--- src/rtl/intr_aggregator.sv ---
// intr_aggregator: latches rising edges of interrupt sources, masks them, and
// drives one aggregated interrupt that is either a level (OR of the masked
// status) or a stream of fixed-width pulses produced by a small FSM.
// Optional build macro INTR_AGG_SWSET_EN adds a software-set port pair
// (i_swset_vld / i_swset) that sets raw bits the same way a source edge does.
module intr_aggregator #(
  parameter int                N_SRC      = 14,
  parameter int                PULSE_W_BW = 8,
  parameter logic [N_SRC-1:0]  NMI_MASK   = '0
) (
  input  logic                  clk,
  input  logic                  rst,
  input  logic [N_SRC-1:0]      i_src,
  input  logic [N_SRC-1:0]      i_msk,
  input  logic                  i_clr_vld,
  input  logic [N_SRC-1:0]      i_clr,
  input  logic                  i_type,
  input  logic [PULSE_W_BW-1:0] i_width,
`ifdef INTR_AGG_SWSET_EN
  input  logic                  i_swset_vld,
  input  logic [N_SRC-1:0]      i_swset,
`endif
  output logic [N_SRC-1:0]      o_raw,
  output logic [N_SRC-1:0]      o_stat,
  output logic                  o_intr,
  output logic                  o_busy
);

  typedef enum logic [1:0] {IDLE, PULSE, GAP} state_t;

  localparam logic [PULSE_W_BW-1:0] CNT_ONE = {{(PULSE_W_BW-1){1'b0}}, 1'b1};

  state_t                state, state_nxt;
  logic [N_SRC-1:0]      src_q, raw, stat_q;
  logic [N_SRC-1:0]      rise, set_bits, clr_bits;
  logic [PULSE_W_BW-1:0] cnt, cnt_nxt, width_q, width_nxt;
  logic                  pend, pend_nxt;
  logic                  level_q;
  logic                  evt;

  // A width of zero still yields a one-cycle pulse.
  function automatic logic [PULSE_W_BW-1:0] pulse_len(input logic [PULSE_W_BW-1:0] w);
    return (w == '0) ? CNT_ONE : w;
  endfunction

  // Edge detect and the set/clear vectors feeding the raw status register.
  always_comb begin
    rise     = i_src & ~src_q;
    clr_bits = i_clr_vld ? i_clr : '0;
`ifdef INTR_AGG_SWSET_EN
    set_bits = rise | (i_swset_vld ? i_swset : '0);
`else
    set_bits = rise;
`endif
  end

  assign o_raw  = raw;
  assign o_stat = raw & (i_msk | NMI_MASK);
  // Any masked bit that was not set last cycle counts as a new event,
  // including a raw bit that has just been unmasked.
  assign evt    = |(o_stat & ~stat_q);

  // Source history, raw status (set beats clear) and previous masked status.
  always_ff @(posedge clk) begin
    if (rst) begin
      src_q  <= '0;
      raw    <= '0;
      stat_q <= '0;
    end else begin
      src_q  <= i_src;
      raw    <= (raw & ~clr_bits) | set_bits;
      stat_q <= o_stat;
    end
  end

  // Level-mode output: registered OR of masked status, only while IDLE in level mode.
  always_ff @(posedge clk) begin
    if (rst) level_q <= 1'b0;
    else     level_q <= (state == IDLE) && !i_type && (|o_stat);
  end

  // Pulse FSM state, counter, pending flag and the width sampled in IDLE.
  always_ff @(posedge clk) begin
    if (rst) begin
      state   <= IDLE;
      cnt     <= '0;
      pend    <= 1'b0;
      width_q <= '0;
    end else begin
      state   <= state_nxt;
      cnt     <= cnt_nxt;
      pend    <= pend_nxt;
      width_q <= width_nxt;
    end
  end

  // Next-state logic; the counter only counts down to one so it never wraps.
  always_comb begin
    state_nxt = state;
    cnt_nxt   = cnt;
    pend_nxt  = pend;
    width_nxt = width_q;
    case (state)
      IDLE: begin
        pend_nxt  = 1'b0;
        width_nxt = i_width;
        if (i_type && evt) begin
          state_nxt = PULSE;
          cnt_nxt   = pulse_len(i_width);
        end
      end
      PULSE: begin
        if (evt) pend_nxt = 1'b1;
        if (cnt <= CNT_ONE) state_nxt = GAP;
        else                cnt_nxt   = cnt - CNT_ONE;
      end
      GAP: begin
        if (pend || evt) begin
          state_nxt = PULSE;
          cnt_nxt   = pulse_len(width_q);
          pend_nxt  = 1'b0;
        end else begin
          state_nxt = IDLE;
        end
      end
      default: state_nxt = IDLE;
    endcase
  end

  assign o_intr = (state == PULSE) || ((state == IDLE) && level_q);
  assign o_busy = (state != IDLE);

endmodule
--- config.mk ---
export PLATFORM = ihp-sg13g2
export DESIGN_NAME = intr_aggregator
export DESIGN_NICKNAME = d
export VERILOG_FILES = /design/src/rtl/intr_aggregator.sv
export SDC_FILE = /design/constraint.sdc
export NUM_CORES = 1
export LEC_CHECK = 0
export BUFFER_PORTS_ARGS = -buffer_cell sg13g2_buf_4
export CORE_MARGIN = 17
export CORE_UTILIZATION = 53
export CTS_CLUSTER_DIAMETER = 120
export DETAILED_ROUTE_END_ITERATION = 16
export HOLD_SLACK_MARGIN = 0.12
export PLACE_DENSITY = 0.92
export SLEW_MARGIN = 0
export SYNTH_ARGS = -nofsm -noshare
export SYNTH_HDL_FRONTEND = slang
export SYNTH_SLANG_ARGS = --single-unit
--- constraint.sdc ---
create_clock -name clk -period 1.7 [get_ports clk]
set_clock_uncertainty 0.1 [all_clocks]
set_input_delay 0.17 -clock clk [delete_from_list [all_inputs] [get_ports clk]]
set_output_delay 0.17 -clock clk [all_outputs]
set_load 0.01 [all_outputs]
Word level (Yosys, flattened, before mapping)
Cells that the tools add are included.
Widths: inputs -> output; s select.

word-level totals
  output and inout port bits = 30
  logic and storage cells = 56
  register bits = 62

cells by class
  add/sub/neg operators = 1
  bitwise operators = 8
  multiplexer cells = 14
  $lt $le $gt $ge = 1
  eq/ne operators = 7
  reductions and logical operators = 17

operators with widths
  kind                 count
  $and 14x14->14       4
  $not 14->14          3
  $mux 8               5
  $reduce_or 14->1     2
  $pmux 8 s3           1
  $logic_not 8->1      2
  $mux 14              1
  $or 14x14->14        1
  $le 8x1->1 const B   1
  $ne 2x2->1 const B   4
  $sub 8x1->8 const B  1
  $pmux 2 s3           1
  $logic_and 1x1->1    4
  $mux 2               2
  $reduce_and 4->1     1
  $mux 1               3
  $pmux 1 s3           1
  $reduce_and 3->1     1
  $reduce_bool 3->1    1
  $eq 2x1->1 const B   1
  $eq 2x2->1 const B   1
  $logic_not 2->1      1
  $logic_or 1x1->1     2
  $ne 2x1->1 const B   1
  3 further kinds      3

Logic depth before layout (Yosys ltp)
Gate-level depths: netlist (run 1).

  word-level depth = 6
  gate-level depth with buffers = 7

Least setup slack after synthesis (run 1)
No wires, ideal clock.

  kind = reg2reg
  from = register raw[8] (netlist: o_raw[8])
  to = register cnt[2]
  required time = 1.462 ns
  path buffers = 0
  setup time = 0.138 ns
  stages on the path, launching flop included = 7
  data arrival time = 1.116 ns
  setup slack = 0.346 ns
  path through = dfrbpq_1 nand3b_1 nand4_1 nor4_2 a221oi_1 or2_2 a221oi_1

between the ends
  longest elaborated chain between the ends = 6

ends and longest elaborated chain
  element                                                    RTL line  text
  from (decl)                                                34        logic [N_SRC-1:0] src_q, raw, stat_q;
  from (signal assigned)                                     71        raw <= (raw & ~clr_bits) | set_bits;
  $and 14x14->14 (*)                                         58        assign o_stat = raw & (i_msk | NMI_MASK);
  $and 14x14->14 (*)                                         61        assign evt = |(o_stat & ~stat_q);
  $reduce_or 14->1 (*)                                       61
  $logic_or 1x1->1 or $logic_and 1x1->1 (tied branches)      118, 107
  $ne 2x2->1 (no source line) or $ne 2x1->1 (tied branches)  n/a
  $reduce_and 4->1 (no source line) (*)                      n/a
  to (signal assigned)                                       91        cnt <= cnt_nxt;
  to (decl)                                                  36        logic [PULSE_W_BW-1:0] cnt, cnt_nxt, width_q, width_nxt;

Mark *: on every way between the ends. The rest lies on a longest branch, timed or not.
A chain may end at the register's enable or synchronous reset.

Worst setup path in the final report (run 1)
  from = input port i_msk[0]
  to = register cnt[6]

between the ends
  longest elaborated chain between the ends = 6

ends and longest elaborated chain
  element                                                    RTL line  text
  from (decl)                                                14        input logic [N_SRC-1:0] i_msk,
  $and 14x14->14 (*)                                         58
  $and 14x14->14 (*)                                         61
  $reduce_or 14->1 (*)                                       61
  $logic_or 1x1->1 or $logic_and 1x1->1 (tied branches)      118, 107
  $ne 2x2->1 (no source line) or $ne 2x1->1 (tied branches)  n/a
  $reduce_and 4->1 (no source line) (*)                      n/a

Marks and branches as above.

==> results of run 1 <==
-- routing by layer --
layer / track usage / vias to the layer above
Metal1: - / 1566
Metal3: 0.150 / 305
Metal2: 0.376 / 1622
Metal4: 0.0203 / 20
Metal5: 0 / -
-- what timing repair did --
item / in CTS / in global routing
setup buffers: 0 / 2
endpoints found under the hold margin: 58 / 0
endpoints found under the setup margin: 0 / 6
hold buffers: 61 / 0
-- power by group through the flow --
stage          clock network (mW)  logic, mW  registers, mW
2_1_floorplan                   0      0.351           2.20
3_3_place_gp                    0      0.563           2.22
3_5_place_dp                    0      0.583           2.23
4_1_cts                      1.12      0.680           2.21
5_1_grt                      1.21      0.802           2.22
6_report                     1.13      0.748           2.22
-- tightest hold or removal path, stage by stage (launching register included) --
cell,delay [ns]
sg13g2_dfrbpq_1,0.19
sg13g2_nand2_1,0.04
sg13g2_a21oi_1,0.05
-- path summary, 6_finish.rpt --
| kind | startpoint | endpoint | slack [ns] | cells after the start |
|---|---|---|---|---|
| setup reg to reg | o_raw[1] | cnt[6] | 0.14 | 7 |
| hold reg to reg | width_q[3] | width_q[3] | 0.22 | 2 |
| hold / removal | width_q[3] | width_q[3] | 0.22 | 2 |
| setup / recovery | i_msk[0] | cnt[6] | 0.09 | 9 |
-- final cells by class --
cell class                 instances  area share
multi-input combinational        218       0.241
sequential                        62       0.359
tie                               62      0.0532
clock buffer                      17      0.0463
clock inverter                     2     0.00129
timing repair buffer             161       0.275
inverter                          38      0.0244
-- flip-flops by register name, indices dropped and copies added, names as in the netlist --
| register | cells |
|---|---|
| level_q | 1 |
| pend | 1 |
| src_q | 14 |
| width_q | 8 |
| stat_q | 14 |
| state | 2 |
| cnt | 8 |
| o_raw | 14 |
-- cell families (layout without fill, tap and decap cells) --
kind of cell	count (synthesis)	in the layout	share of synthesized area
AND/OR/NAND/NOR	156	156	0.254
flip-flops	62	62	0.566
AO/OA/AOI/OAI	59	59	0.117
buffers and inverters	48	218	0.0524
multiplexers	2	2	0.00676
other	1	62	0.00135
XOR/XNOR	1	1	0.00270
-- synth_stat cells (4+ instances only) --
cell type	n
sg13g2_a21oi_1	22
sg13g2_a221oi_1	12
sg13g2_a22oi_1	16
sg13g2_and2_1	4
sg13g2_buf_1	9
sg13g2_dfrbpq_1	62
sg13g2_inv_1	38
sg13g2_nand2_1	53
sg13g2_nand3b_1	13
sg13g2_nand4_1	5
sg13g2_nor2_1	41
sg13g2_nor2b_1	16
sg13g2_nor3_1	7
sg13g2_nor4_1	4
sg13g2_o21ai_1	9
-- cell usage in the layout, fill, tap and decap left out, types with 4 or more instances in the layout --
master / count
sg13g2_nor3_1: 7
sg13g2_a221oi_1: 12
sg13g2_inv_1: 40
sg13g2_nor2b_1: 16
sg13g2_nor2_1: 41
sg13g2_dlygate4sd3_1: 61
sg13g2_o21ai_1: 9
sg13g2_a21oi_1: 22
sg13g2_buf_8: 16
sg13g2_dfrbpq_1: 62
sg13g2_and2_1: 4
sg13g2_nand3b_1: 13
sg13g2_nand4_1: 5
sg13g2_nor4_1: 4
sg13g2_tiehi: 62
sg13g2_nand2_1: 53
sg13g2_buf_1: 16
sg13g2_a22oi_1: 16
sg13g2_buf_4: 84
==> out/metrics.json, run 1 <==
{
  "cells_and_area": {
    "seq_area_um2": 3040,
    "multi_input_comb_area_um2": 2040,
    "post_route_cells_drive_above_1_share": 0.189,
    "number_of_fillers_in_the_final_layout": 272,
    "nNetsFinal": 614,
    "share_of_the_core_filled_with_cells_in_the_final_layout": 0.858,
    "syn_to_final_growth_pct": 57.7,
    "antenna_cells_inserted": 0,
    "fin_area_um2": 8460,
    "layout.cells.non_filler": 560
  },
  "routing": {
    "metal3RoutedLength_um": 5360,
    "routed-via-count": 3513,
    "drt-pass1-iter-count": 5,
    "drtIter0Drc": 404,
    "vias_per_cell": 6.27,
    "highest_layer": "Metal5",
    "avgRoutedWirePerCell_um": 29.1,
    "metal4WireLength_um": 2040,
    "route.antenna.remaining_nets": 0,
    "remaining_drc_errors": 0,
    "wirelength_um": 16300,
    "detail_route.wirelength.metal2_um": 8820
  },
  "yosys": {
    "netlist.top_cell.by_area": "sg13g2_dfrbpq_1",
    "synth_sequential_area_ratio": 0.566,
    "synthesis.instances": 329,
    "synth_top_flop_cell": "sg13g2_dfrbpq_1",
    "yosys_warnings": 1,
    "postSynthRegisterBits": 62,
    "synthesis.area_per_instance_um2": 16.3,
    "yosys-top-cells-area": "sg13g2_dfrbpq_1, sg13g2_nand2_1, sg13g2_nor2_1, sg13g2_inv_1, sg13g2_a21oi_1",
    "synth_largest_type_area_fraction": 0.566,
    "synth_area_um2": 5370,
    "yosysUniqueCellTypes": 28
  },
  "clock_network": {
    "cts_inserted_buffers": 17,
    "cts.repair.resized": 0,
    "root_buffer": "sg13g2_buf_4",
    "tritoncts": "built",
    "cts-htree-levels": 4,
    "clock_sinks": 62,
    "cts.reportedPaths.clkPinSlew_ns": 0.03,
    "cts-root-to-sink-buffers": 2,
    "worst_skew_pair.late_latency_ns": 0.33
  },
  "floorplanning": {
    "design.die.area_um2": 18100,
    "well_tap_count": 0,
    "floorplan.core_area_um2": 9860,
    "die_x_um": 135,
    "io_pins": 84,
    "floorplan_row_count": 26,
    "start_util": 0.544,
    "die_y_um": 135
  },
  "setup_path": {
    "critical-path-top-delay-family": "simple AND/OR/NAND/NOR gates",
    "critical_path.max_stage_delay_ns": 0.38,
    "critical_path_required_ns": 1.78,
    "startpoint_type": "input pin",
    "cp_max_fo": 6,
    "setup.worst_path.class": "in -> reg",
    "critical_path.n_buffers_inverters": 3,
    "timing.critical_path.cells": "dlygate4sd3_1 -> buf_4 -> nand3b_1 -> nand4_1 -> nor4_2 -> a221oi_1 -> buf_2 -> or2_2 -> a221oi_1",
    "timing.critical_path.slowest_stage_cell": "sg13g2_dlygate4sd3_1",
    "crit_top_cell": "sg13g2_a221oi_1",
    "crit_arrival_ns": 1.70,
    "cp-end-kind": "flip-flop"
  },
  "timing": {
    "setup_tns_ns": 0,
    "achievable-frequency_ghz": 0.619,
    "finalCriticalPeriod_ns": 1.61,
    "transition_time_at_the_pin_with_the_least_slew_margin_ns": 0.328,
    "worst_slew_margin_rel": 0.869,
    "fanout_violations": 1,
    "slew_viol_final": 0,
    "timing.final.hold_violations": 0,
    "setup_viol": 0,
    "whs_ns": 0.222,
    "timing.final.crit_share": 0.950,
    "setup_slack_ns": 0.0854
  },
  "pwr": {
    "p_leak_nw": 180,
    "total_switching_power_uw": 898,
    "power_frac_clock": 0.277,
    "netSwitchingFraction": 0.219,
    "comb_power_share": 0.183,
    "vdd.ir_drop.worst_mv": 5.13,
    "power.density_cell_area_nw_per_um2": 484,
    "power.share.sequential": 0.541,
    "intPower_mw": 3.20,
    "design_power_mw": 4.10
  },
  "place": {
    "buffer_ports.inserted": 83,
    "numPlacedInstances": 478,
    "dpl_cell_area_um2": 7050,
    "final_replace_weighted_congestion": 0.521,
    "dpl_worst_slack_ns": 0.130,
    "hpwlAfterDp_um": 9470
  },
  "global_routing": {
    "grt_use_total": 0.129,
    "global_route.overflow_total": 0,
    "grt_pass1_vias": 3369,
    "grt_first_pass_wirelength_um": 25000,
    "initial_antenna_violation_count": 0,
    "grt_start_max_net_pins": 17
  },
  "status": {
    "outcome": "finished with violations",
    "violations": "fanout limit"
  },
  "min_path": {
    "min-delay-path-class": "reg -> reg"
  },
  "job": {
    "timing.max_cap.violations": 0
  }
}
(Power assumes the default switching activity.)
==> inputs of run 2 (changes only) <==
==> constraint.sdc (replaced) <==
create_clock -name clk -period 1.5 [get_ports clk]
set_clock_uncertainty 0.1 [all_clocks]
set_input_delay 0.15 -clock clk [delete_from_list [all_inputs] [get_ports clk]]
set_output_delay 0.15 -clock clk [all_outputs]
set_load 0.01 [all_outputs]
==> out/metrics.json, run 2 (same netlist as run 1, synthesis figures left out) <==
{
  "status": {
    "outcome": "finished with violations",
    "violations": "fanout limit, setup timing"
  },
  "pwr": {
    "vdd.ir_drop.worst": {"value": 5.82, "unit": "mV", "change": "+14%"},
    "design_power": {"value": 4.68, "unit": "mW", "change": "+14%"},
    "p_leak": {"value": 176, "unit": "nW", "change": "-2.2%"},
    "power.density_cell_area": {"value": 549, "unit": "nW/um^2", "change": "+13%"}
  },
  "cells_and_area": {
    "syn_to_final_growth_pct": 58.8,
    "fin_area": {"value": 8520, "unit": "um^2", "change": "+0.71%"},
    "mostFrequentLayoutCells": "sg13g2_buf_4, sg13g2_tiehi, sg13g2_dfrbpq_1, sg13g2_dlygate4sd3_1, sg13g2_nand2_1",
    "nNetsFinal": {"value": 622, "change": "+1.3%"},
    "most_frequent_standard_cell_in_the_layout_excluding_fill_and_tap_cells": "sg13g2_buf_4",
    "post_route_cells_drive_above_1_share": {"value": 0.201, "change": "+0.0114"},
    "antenna_cells_inserted": {"value": 0, "change": "unchanged"}
  },
  "timing": {
    "rsz0062_at_grt": "yes",
    "setup_viol": {"value": 9, "change": "+9"},
    "timing.final.crit_share": 1.07,
    "whs": {"value": 0.133, "unit": "ns", "change": "-0.0884 ns"},
    "slew_viol_final": {"value": 0, "change": "unchanged"},
    "transition_time_at_the_pin_with_the_least_slew_margin": {"value": 0.272, "unit": "ns", "change": "-0.0555 ns"},
    "worst_slew_margin_rel": {"value": 0.891, "change": "+0.0221"},
    "timing.final.hold_violations": {"value": 0, "change": "unchanged"},
    "finalCriticalPeriod_ns": 1.60,
    "fanout_violations": {"value": 1, "change": "unchanged"},
    "achievable-frequency_ghz": 0.624,
    "setup_slack": {"value": -0.103, "unit": "ns", "change": "-0.188 ns"}
  },
  "global_routing": {
    "grt_use_total": {"value": 0.128, "change": "-0.000961"},
    "grt_start_max_net_pins": {"value": 17, "change": "unchanged"},
    "global_route.overflow_total": {"value": 0, "change": "unchanged"},
    "grt_pass1_vias": {"value": 3454, "change": "+2.5%"},
    "grt_first_pass_wirelength": {"value": 24900, "unit": "um", "change": "-0.43%"},
    "initial_antenna_violation_count": {"value": 0, "change": "unchanged"}
  },
  "min_path": {
    "min-delay-path-class": "in -> reg"
  },
  "floorplanning": {
    "start_util": {"value": 0.544, "change": "unchanged"},
    "well_tap_count": {"value": 0, "change": "unchanged"},
    "floorplan.core_area": {"value": 9860, "unit": "um^2", "change": "unchanged"},
    "floorplan_row_count": {"value": 26, "change": "unchanged"},
    "io_pins": {"value": 84, "change": "unchanged"},
    "die_x": {"value": 135, "unit": "um", "change": "unchanged"},
    "design.die.area": {"value": 18100, "unit": "um^2", "change": "unchanged"},
    "die_y": {"value": 135, "unit": "um", "change": "unchanged"}
  },
  "setup_path": {
    "timing.critical_path.slowest_stage_cell": "sg13g2_dlygate4sd3_1",
    "critical_path_required": {"value": 1.61, "unit": "ns", "change": "-0.17 ns"},
    "setup.worst_path.class": "in -> reg",
    "timing.critical_path.cells": "dlygate4sd3_1 -> buf_4 -> nand3b_1 -> nand4_1 -> nor4_2 -> a221oi_1 -> buf_1 -> nor2_2 -> mux2_1",
    "crit_arrival": {"value": 1.71, "unit": "ns", "change": "about the same"},
    "critical_path.max_stage_delay": {"value": 0.37, "unit": "ns", "change": "about the same"},
    "cp-end-kind": "flip-flop",
    "startpoint_type": "input pin",
    "cp_max_fo": {"value": 4, "change": "-2"}
  },
  "clock_network": {
    "clock_sinks": {"value": 62, "change": "unchanged"},
    "cts_inserted_buffers": {"value": 17, "change": "unchanged"},
    "worst_skew_pair.late_latency": {"value": 0.33, "unit": "ns", "change": "about the same"},
    "cts.reportedPaths.clkPinSlew": {"value": 0.04, "unit": "ns", "change": "about the same"},
    "tritoncts": "built",
    "cts-htree-levels": {"value": 4, "change": "unchanged"},
    "root_buffer": "sg13g2_buf_4",
    "cts-root-to-sink-buffers": {"value": 2, "change": "unchanged"}
  },
  "routing": {
    "drt-pass1-iter-count": {"value": 4, "change": "-1"},
    "vias_per_cell": {"value": 6.08, "change": "-3.1%"},
    "remaining_drc_errors": {"value": 0, "change": "unchanged"},
    "route.antenna.remaining_nets": {"value": 0, "change": "unchanged"},
    "avgRoutedWirePerCell": {"value": 29.2, "unit": "um", "change": "+0.23%"},
    "wirelength": {"value": 16600, "unit": "um", "change": "+1.7%"},
    "routed-via-count": {"value": 3451, "change": "-1.8%"},
    "drtIter0Drc": {"value": 320, "change": "-21%"}
  },
  "place": {
    "buffer_ports.inserted": {"value": 83, "change": "unchanged"},
    "dpl_cell_area": {"value": 7090, "unit": "um^2", "change": "+0.62%"},
    "hpwlAfterDp": {"value": 9560, "unit": "um", "change": "+0.91%"},
    "final_replace_weighted_congestion": {"value": 0.523, "change": "+0.54%"}
  },
  "job": {
    "timing.max_cap.violations": {"value": 0, "change": "unchanged"}
  }
}
run 2: metrics by stage:
| stage | worst slack [ns] | TNS (ns) | cells | utilization |
|---|---|---|---|---|
| after floorplan | 0.146 | 0 | 390 | - |
| after global placement | 0.0458 | 0 | 484 | 0.719 |
| after detailed placement | 0.0126 | 0 | 484 | 0.719 |
| after CTS | 0.00772 | 0 | 564 | 0.859 |
| after global routing | -0.183 | -1.29 | 568 | 0.865 |
| final | -0.103 | -0.481 | 568 | 0.865 |
run 2: routing by layer:
layer,share of wire,track usage,routed length (um),vias up
Metal1,-,-,-,1589
Metal4,0.13,0.0397,2220,15
Metal3,0.34,0.154,5580,273
Metal2,0.53,0.348,8720,1574
Metal5,0.0034,0,56,-
run 2: power by group:
| group | internal, mW | switching [mW] | total (mW) |
|---|---|---|---|
| Sequential | 2.42 | 0.0913 | 2.51 |
| Clock | 0.806 | 0.477 | 1.28 |
| Combinational | 0.412 | 0.473 | 0.885 |
| Total | 3.64 | 1.04 | 4.68 |
run 2: cell type report:
| class | instances | area [um^2] |
|---|---|---|
| clock buffer | 17 | 392 |
| clock inverter | 2 | 10.9 |
| fill | 280 | 1340 |
| inverter | 38 | 207 |
| multi-input combinational | 218 | 2070 |
| sequential | 62 | 3040 |
| tie | 62 | 450 |
| timing repair buffer | 169 | 2350 |
run 2: final timing paths:
path	cells past startpoint	to	slack, ns	from
hold reg to reg	2	width_q[3]	0.24	width_q[3]
setup reg to reg	7	cnt[7]	-0.07	o_raw[12]
hold / removal	4	stat_q[0]	0.13	i_msk[0]
setup / recovery	9	cnt[7]	-0.10	i_msk[11]
run 2: repair_timing:
| item | 4_1_cts | 5_1_grt |
|---|---|---|
| endpoints found under the hold margin | 60 | 0 |
| gates cloned | 0 | 0 |
| setup buffers | 2 | 6 |
| setup endpoints to repair | 2 | 10 |
| resized for setup | 0 | 12 |
| pin swaps | 1 | 11 |
| hold buffers | 59 | 0 |
run 2: critical path, delay by kind of cell:
family,cells,cell delay [ns]
buf+inv,3,0.58
simple gates,4,0.59
compound gates,1,0.21
mux,1,0.19
==> inputs of run 3 (changes only) <==
--- a/config.mk
+++ b/config.mk
@@ -11,6 +11,7 @@
 export CTS_CLUSTER_DIAMETER = 120
 export DETAILED_ROUTE_END_ITERATION = 16
 export HOLD_SLACK_MARGIN = 0.12
+export MAX_ROUTING_LAYER = Metal4
 export PLACE_DENSITY = 0.92
 export SLEW_MARGIN = 0
 export SYNTH_ARGS = -nofsm -noshare
==> out/metrics.json, run 3 (same netlist as run 1, synthesis figures left out) <==
{
  "cells_and_area": {
    "mostFrequentLayoutCells": "sg13g2_buf_4, sg13g2_tiehi, sg13g2_dlygate4sd3_1, sg13g2_dfrbpq_1, sg13g2_nand2_1",
    "most_frequent_standard_cell_in_the_layout_excluding_fill_and_tap_cells": "sg13g2_buf_4",
    "syn_to_final_growth": {"value": 59.0, "unit": "%", "change": "about the same"},
    "antenna_cells_inserted": {"value": 0, "change": "unchanged"},
    "post_route_cells_drive_above_1_share": {"value": 0.201, "change": "unchanged"},
    "nNetsFinal": {"value": 622, "change": "unchanged"}
  },
  "setup_path": {
    "setup.worst_path.class": "in -> reg",
    "worst_case_reg_to_reg_path_depth": {"value": 6, "change": "-1"},
    "cp-end-kind": "flip-flop",
    "startpoint_type": "input pin",
    "critical_path_required": {"value": 1.58, "unit": "ns", "change": "-0.03 ns"},
    "crit_arrival": {"value": 1.62, "unit": "ns", "change": "-0.09 ns"},
    "cp_max_fo": {"value": 5, "change": "+1"}
  },
  "clock_network": {
    "cts.reportedPaths.clkPinSlew": {"value": 0.03, "unit": "ns", "change": "about the same"},
    "cts_inserted_buffers": {"value": 17, "change": "unchanged"},
    "tritoncts": "built",
    "root_buffer": "sg13g2_buf_4",
    "cts-htree-levels": {"value": 4, "change": "unchanged"},
    "clock_sinks": {"value": 62, "change": "unchanged"},
    "worst_skew_pair.late_latency": {"value": 0.33, "unit": "ns", "change": "about the same"},
    "cts-root-to-sink-buffers": {"value": 2, "change": "unchanged"}
  },
  "pwr": {
    "p_leak": {"value": 175, "unit": "nW", "change": "-0.75%"},
    "vdd.ir_drop.worst": {"value": 7.22, "unit": "mV", "change": "+24%"},
    "power.density_cell_area": {"value": 551, "unit": "nW/um^2", "change": "+0.34%"},
    "design_power": {"value": 4.70, "unit": "mW", "change": "+0.43%"}
  },
  "routing": {
    "routed-via-count": {"value": 3539, "change": "+2.5%"},
    "detail_route.wirelength.metal2": {"value": 9070, "unit": "um", "change": "+4.0%"},
    "metal4WireLength": {"value": 2380, "unit": "um", "change": "+7.4%"},
    "drt-pass1-iter-count": {"value": 5, "change": "+1"},
    "vias_per_cell": {"value": 6.23, "change": "+2.5%"},
    "route.antenna.remaining_nets": {"value": 0, "change": "unchanged"},
    "highest_layer": "Metal4",
    "metal3RoutedLength": {"value": 5870, "unit": "um", "change": "+5.2%"},
    "wirelength": {"value": 17300, "unit": "um", "change": "+4.5%"},
    "remaining_drc_errors": {"value": 0, "change": "unchanged"},
    "drtIter0Drc": {"value": 371, "change": "+16%"},
    "avgRoutedWirePerCell": {"value": 30.5, "unit": "um", "change": "+4.5%"}
  },
  "timing": {
    "transition_time_at_the_pin_with_the_least_slew_margin": {"value": 0.317, "unit": "ns", "change": "+0.0446 ns"},
    "slew_viol_final": {"value": 0, "change": "unchanged"},
    "achievable-frequency": {"value": 0.650, "unit": "GHz", "change": "+4.2%"},
    "finalCriticalPeriod": {"value": 1.54, "unit": "ns", "change": "-0.0640 ns"},
    "timing.final.hold_violations": {"value": 0, "change": "unchanged"},
    "rsz0062_at_grt": "yes",
    "timing.final.crit_share": {"value": 1.03, "change": "-0.0426"},
    "fanout_violations": {"value": 1, "change": "unchanged"},
    "worst_slew_margin_rel": {"value": 0.874, "change": "-0.0178"},
    "setup_slack": {"value": -0.0386, "unit": "ns", "change": "+0.0640 ns"},
    "setup_viol": {"value": 7, "change": "-2"},
    "setup_tns": {"value": -0.159, "unit": "ns", "change": "+0.322 ns"}
  },
  "floorplanning": {
    "floorplan.core_area": {"value": 9860, "unit": "um^2", "change": "unchanged"},
    "floorplan_row_count": {"value": 26, "change": "unchanged"},
    "well_tap_count": {"value": 0, "change": "unchanged"},
    "die_y": {"value": 135, "unit": "um", "change": "unchanged"},
    "start_util": {"value": 0.544, "change": "unchanged"},
    "die_x": {"value": 135, "unit": "um", "change": "unchanged"},
    "io_pins": {"value": 84, "change": "unchanged"},
    "design.die.area": {"value": 18100, "unit": "um^2", "change": "unchanged"}
  },
  "global_routing": {
    "grt_pass1_vias": {"value": 3452, "change": "-0.058%"},
    "grt_start_max_net_pins": {"value": 17, "change": "unchanged"},
    "global_route.overflow_total": {"value": 0, "change": "unchanged"},
    "grt_first_pass_wirelength": {"value": 25100, "unit": "um", "change": "+0.72%"},
    "initial_antenna_violation_count": {"value": 0, "change": "unchanged"},
    "grt_use_total": {"value": 0.178, "change": "+0.0501"}
  },
  "min_path": {
    "min-delay-path-class": "in -> reg",
    "worstHoldPathCells": {"value": 5, "change": "+1"}
  },
  "place": {
    "dpl_worst_slack": {"value": 0.0126, "unit": "ns", "change": "unchanged"},
    "hpwlAfterDp": {"value": 9560, "unit": "um", "change": "unchanged"},
    "buffer_ports.inserted": {"value": 83, "change": "unchanged"},
    "final_replace_weighted_congestion": {"value": 0.651, "change": "+24%"}
  },
  "status": {
    "outcome": "finished with violations",
    "violations": "fanout limit, setup timing"
  },
  "job": {
    "timing.max_cap.violations": {"value": 0, "change": "unchanged"}
  }
}
run 3: changes by cell type in the layout (fill, tap and decap cells not counted):
| cell | previous run | this run |
|---|---|---|
| sg13g2_buf_1 | 29 | 27 |
| sg13g2_buf_2 | 0 | 1 |
| sg13g2_dlygate4sd3_1 | 58 | 59 |
| sg13g2_nor2_1 | 38 | 39 |
| sg13g2_nor2_2 | 4 | 3 |
run 3: per-stage QoR:
step	utilization	instance area (um^2)	hold slack (ns)	cells
detailed placement	0.719	7090	0.208	484
finish	0.865	8530	0.223	568
global placement	0.719	7090	0.192	484
CTS	0.859	8470	0.211	564
floorplan	-	5810	0.111	390
global route	0.865	8530	0.228	568
run 3: metal layers:
layer | GRT usage | vias to the layer above
Metal1 | - | 1585
Metal4 | 0.0384 | 0
Metal5 | - | -
Metal2 | 0.350 | 1656
Metal3 | 0.154 | 298
run 3: cell type report:
class / instances / area (um^2)
Timing Repair Buffer: 169 / 2360
Multi-Input combinational cell: 218 / 2070
Tie cell: 62 / 450
Clock buffer: 17 / 392
Clock inverter: 2 / 10.9
Sequential cell: 62 / 3040
Fill cell: 280 / 1330
Inverter: 38 / 207
run 3: critical path, cell delays in order:
cell	delay (ns)
sg13g2_dlygate4sd3_1	0.37
sg13g2_buf_4	0.08
sg13g2_nand3b_1	0.06
sg13g2_nand4_1	0.16
sg13g2_nor4_2	0.24
sg13g2_a221oi_1	0.21
sg13g2_or2_2	0.21
sg13g2_a221oi_1	0.14
run 3: report_power, final:
part / internal, mW / switching [mW]
Clock: 0.806 / 0.490
Combinational: 0.414 / 0.477
Sequential: 2.42 / 0.0928
run 3: path summary, 6_finish.rpt:
| path | start | to | slack [ns] |
|---|---|---|---|
| setup reg to reg | o_raw[3] | cnt[2] | 0 |
| hold / removal | i_clr_vld | o_raw[9] | 0.22 |
| setup / recovery | i_msk[1] | cnt[2] | -0.04 |
| hold reg to reg | width_q[3] | width_q[3] | 0.23 |
run 3: timing repair:
item / CTS / global route
hold buffers: 59 / 1
setup buffers: 2 / 5
pin swaps: 1 / 9
hold endpoints to repair: 60 / 1
setup endpoints to repair: 2 / 10
resized for setup: 0 / 12
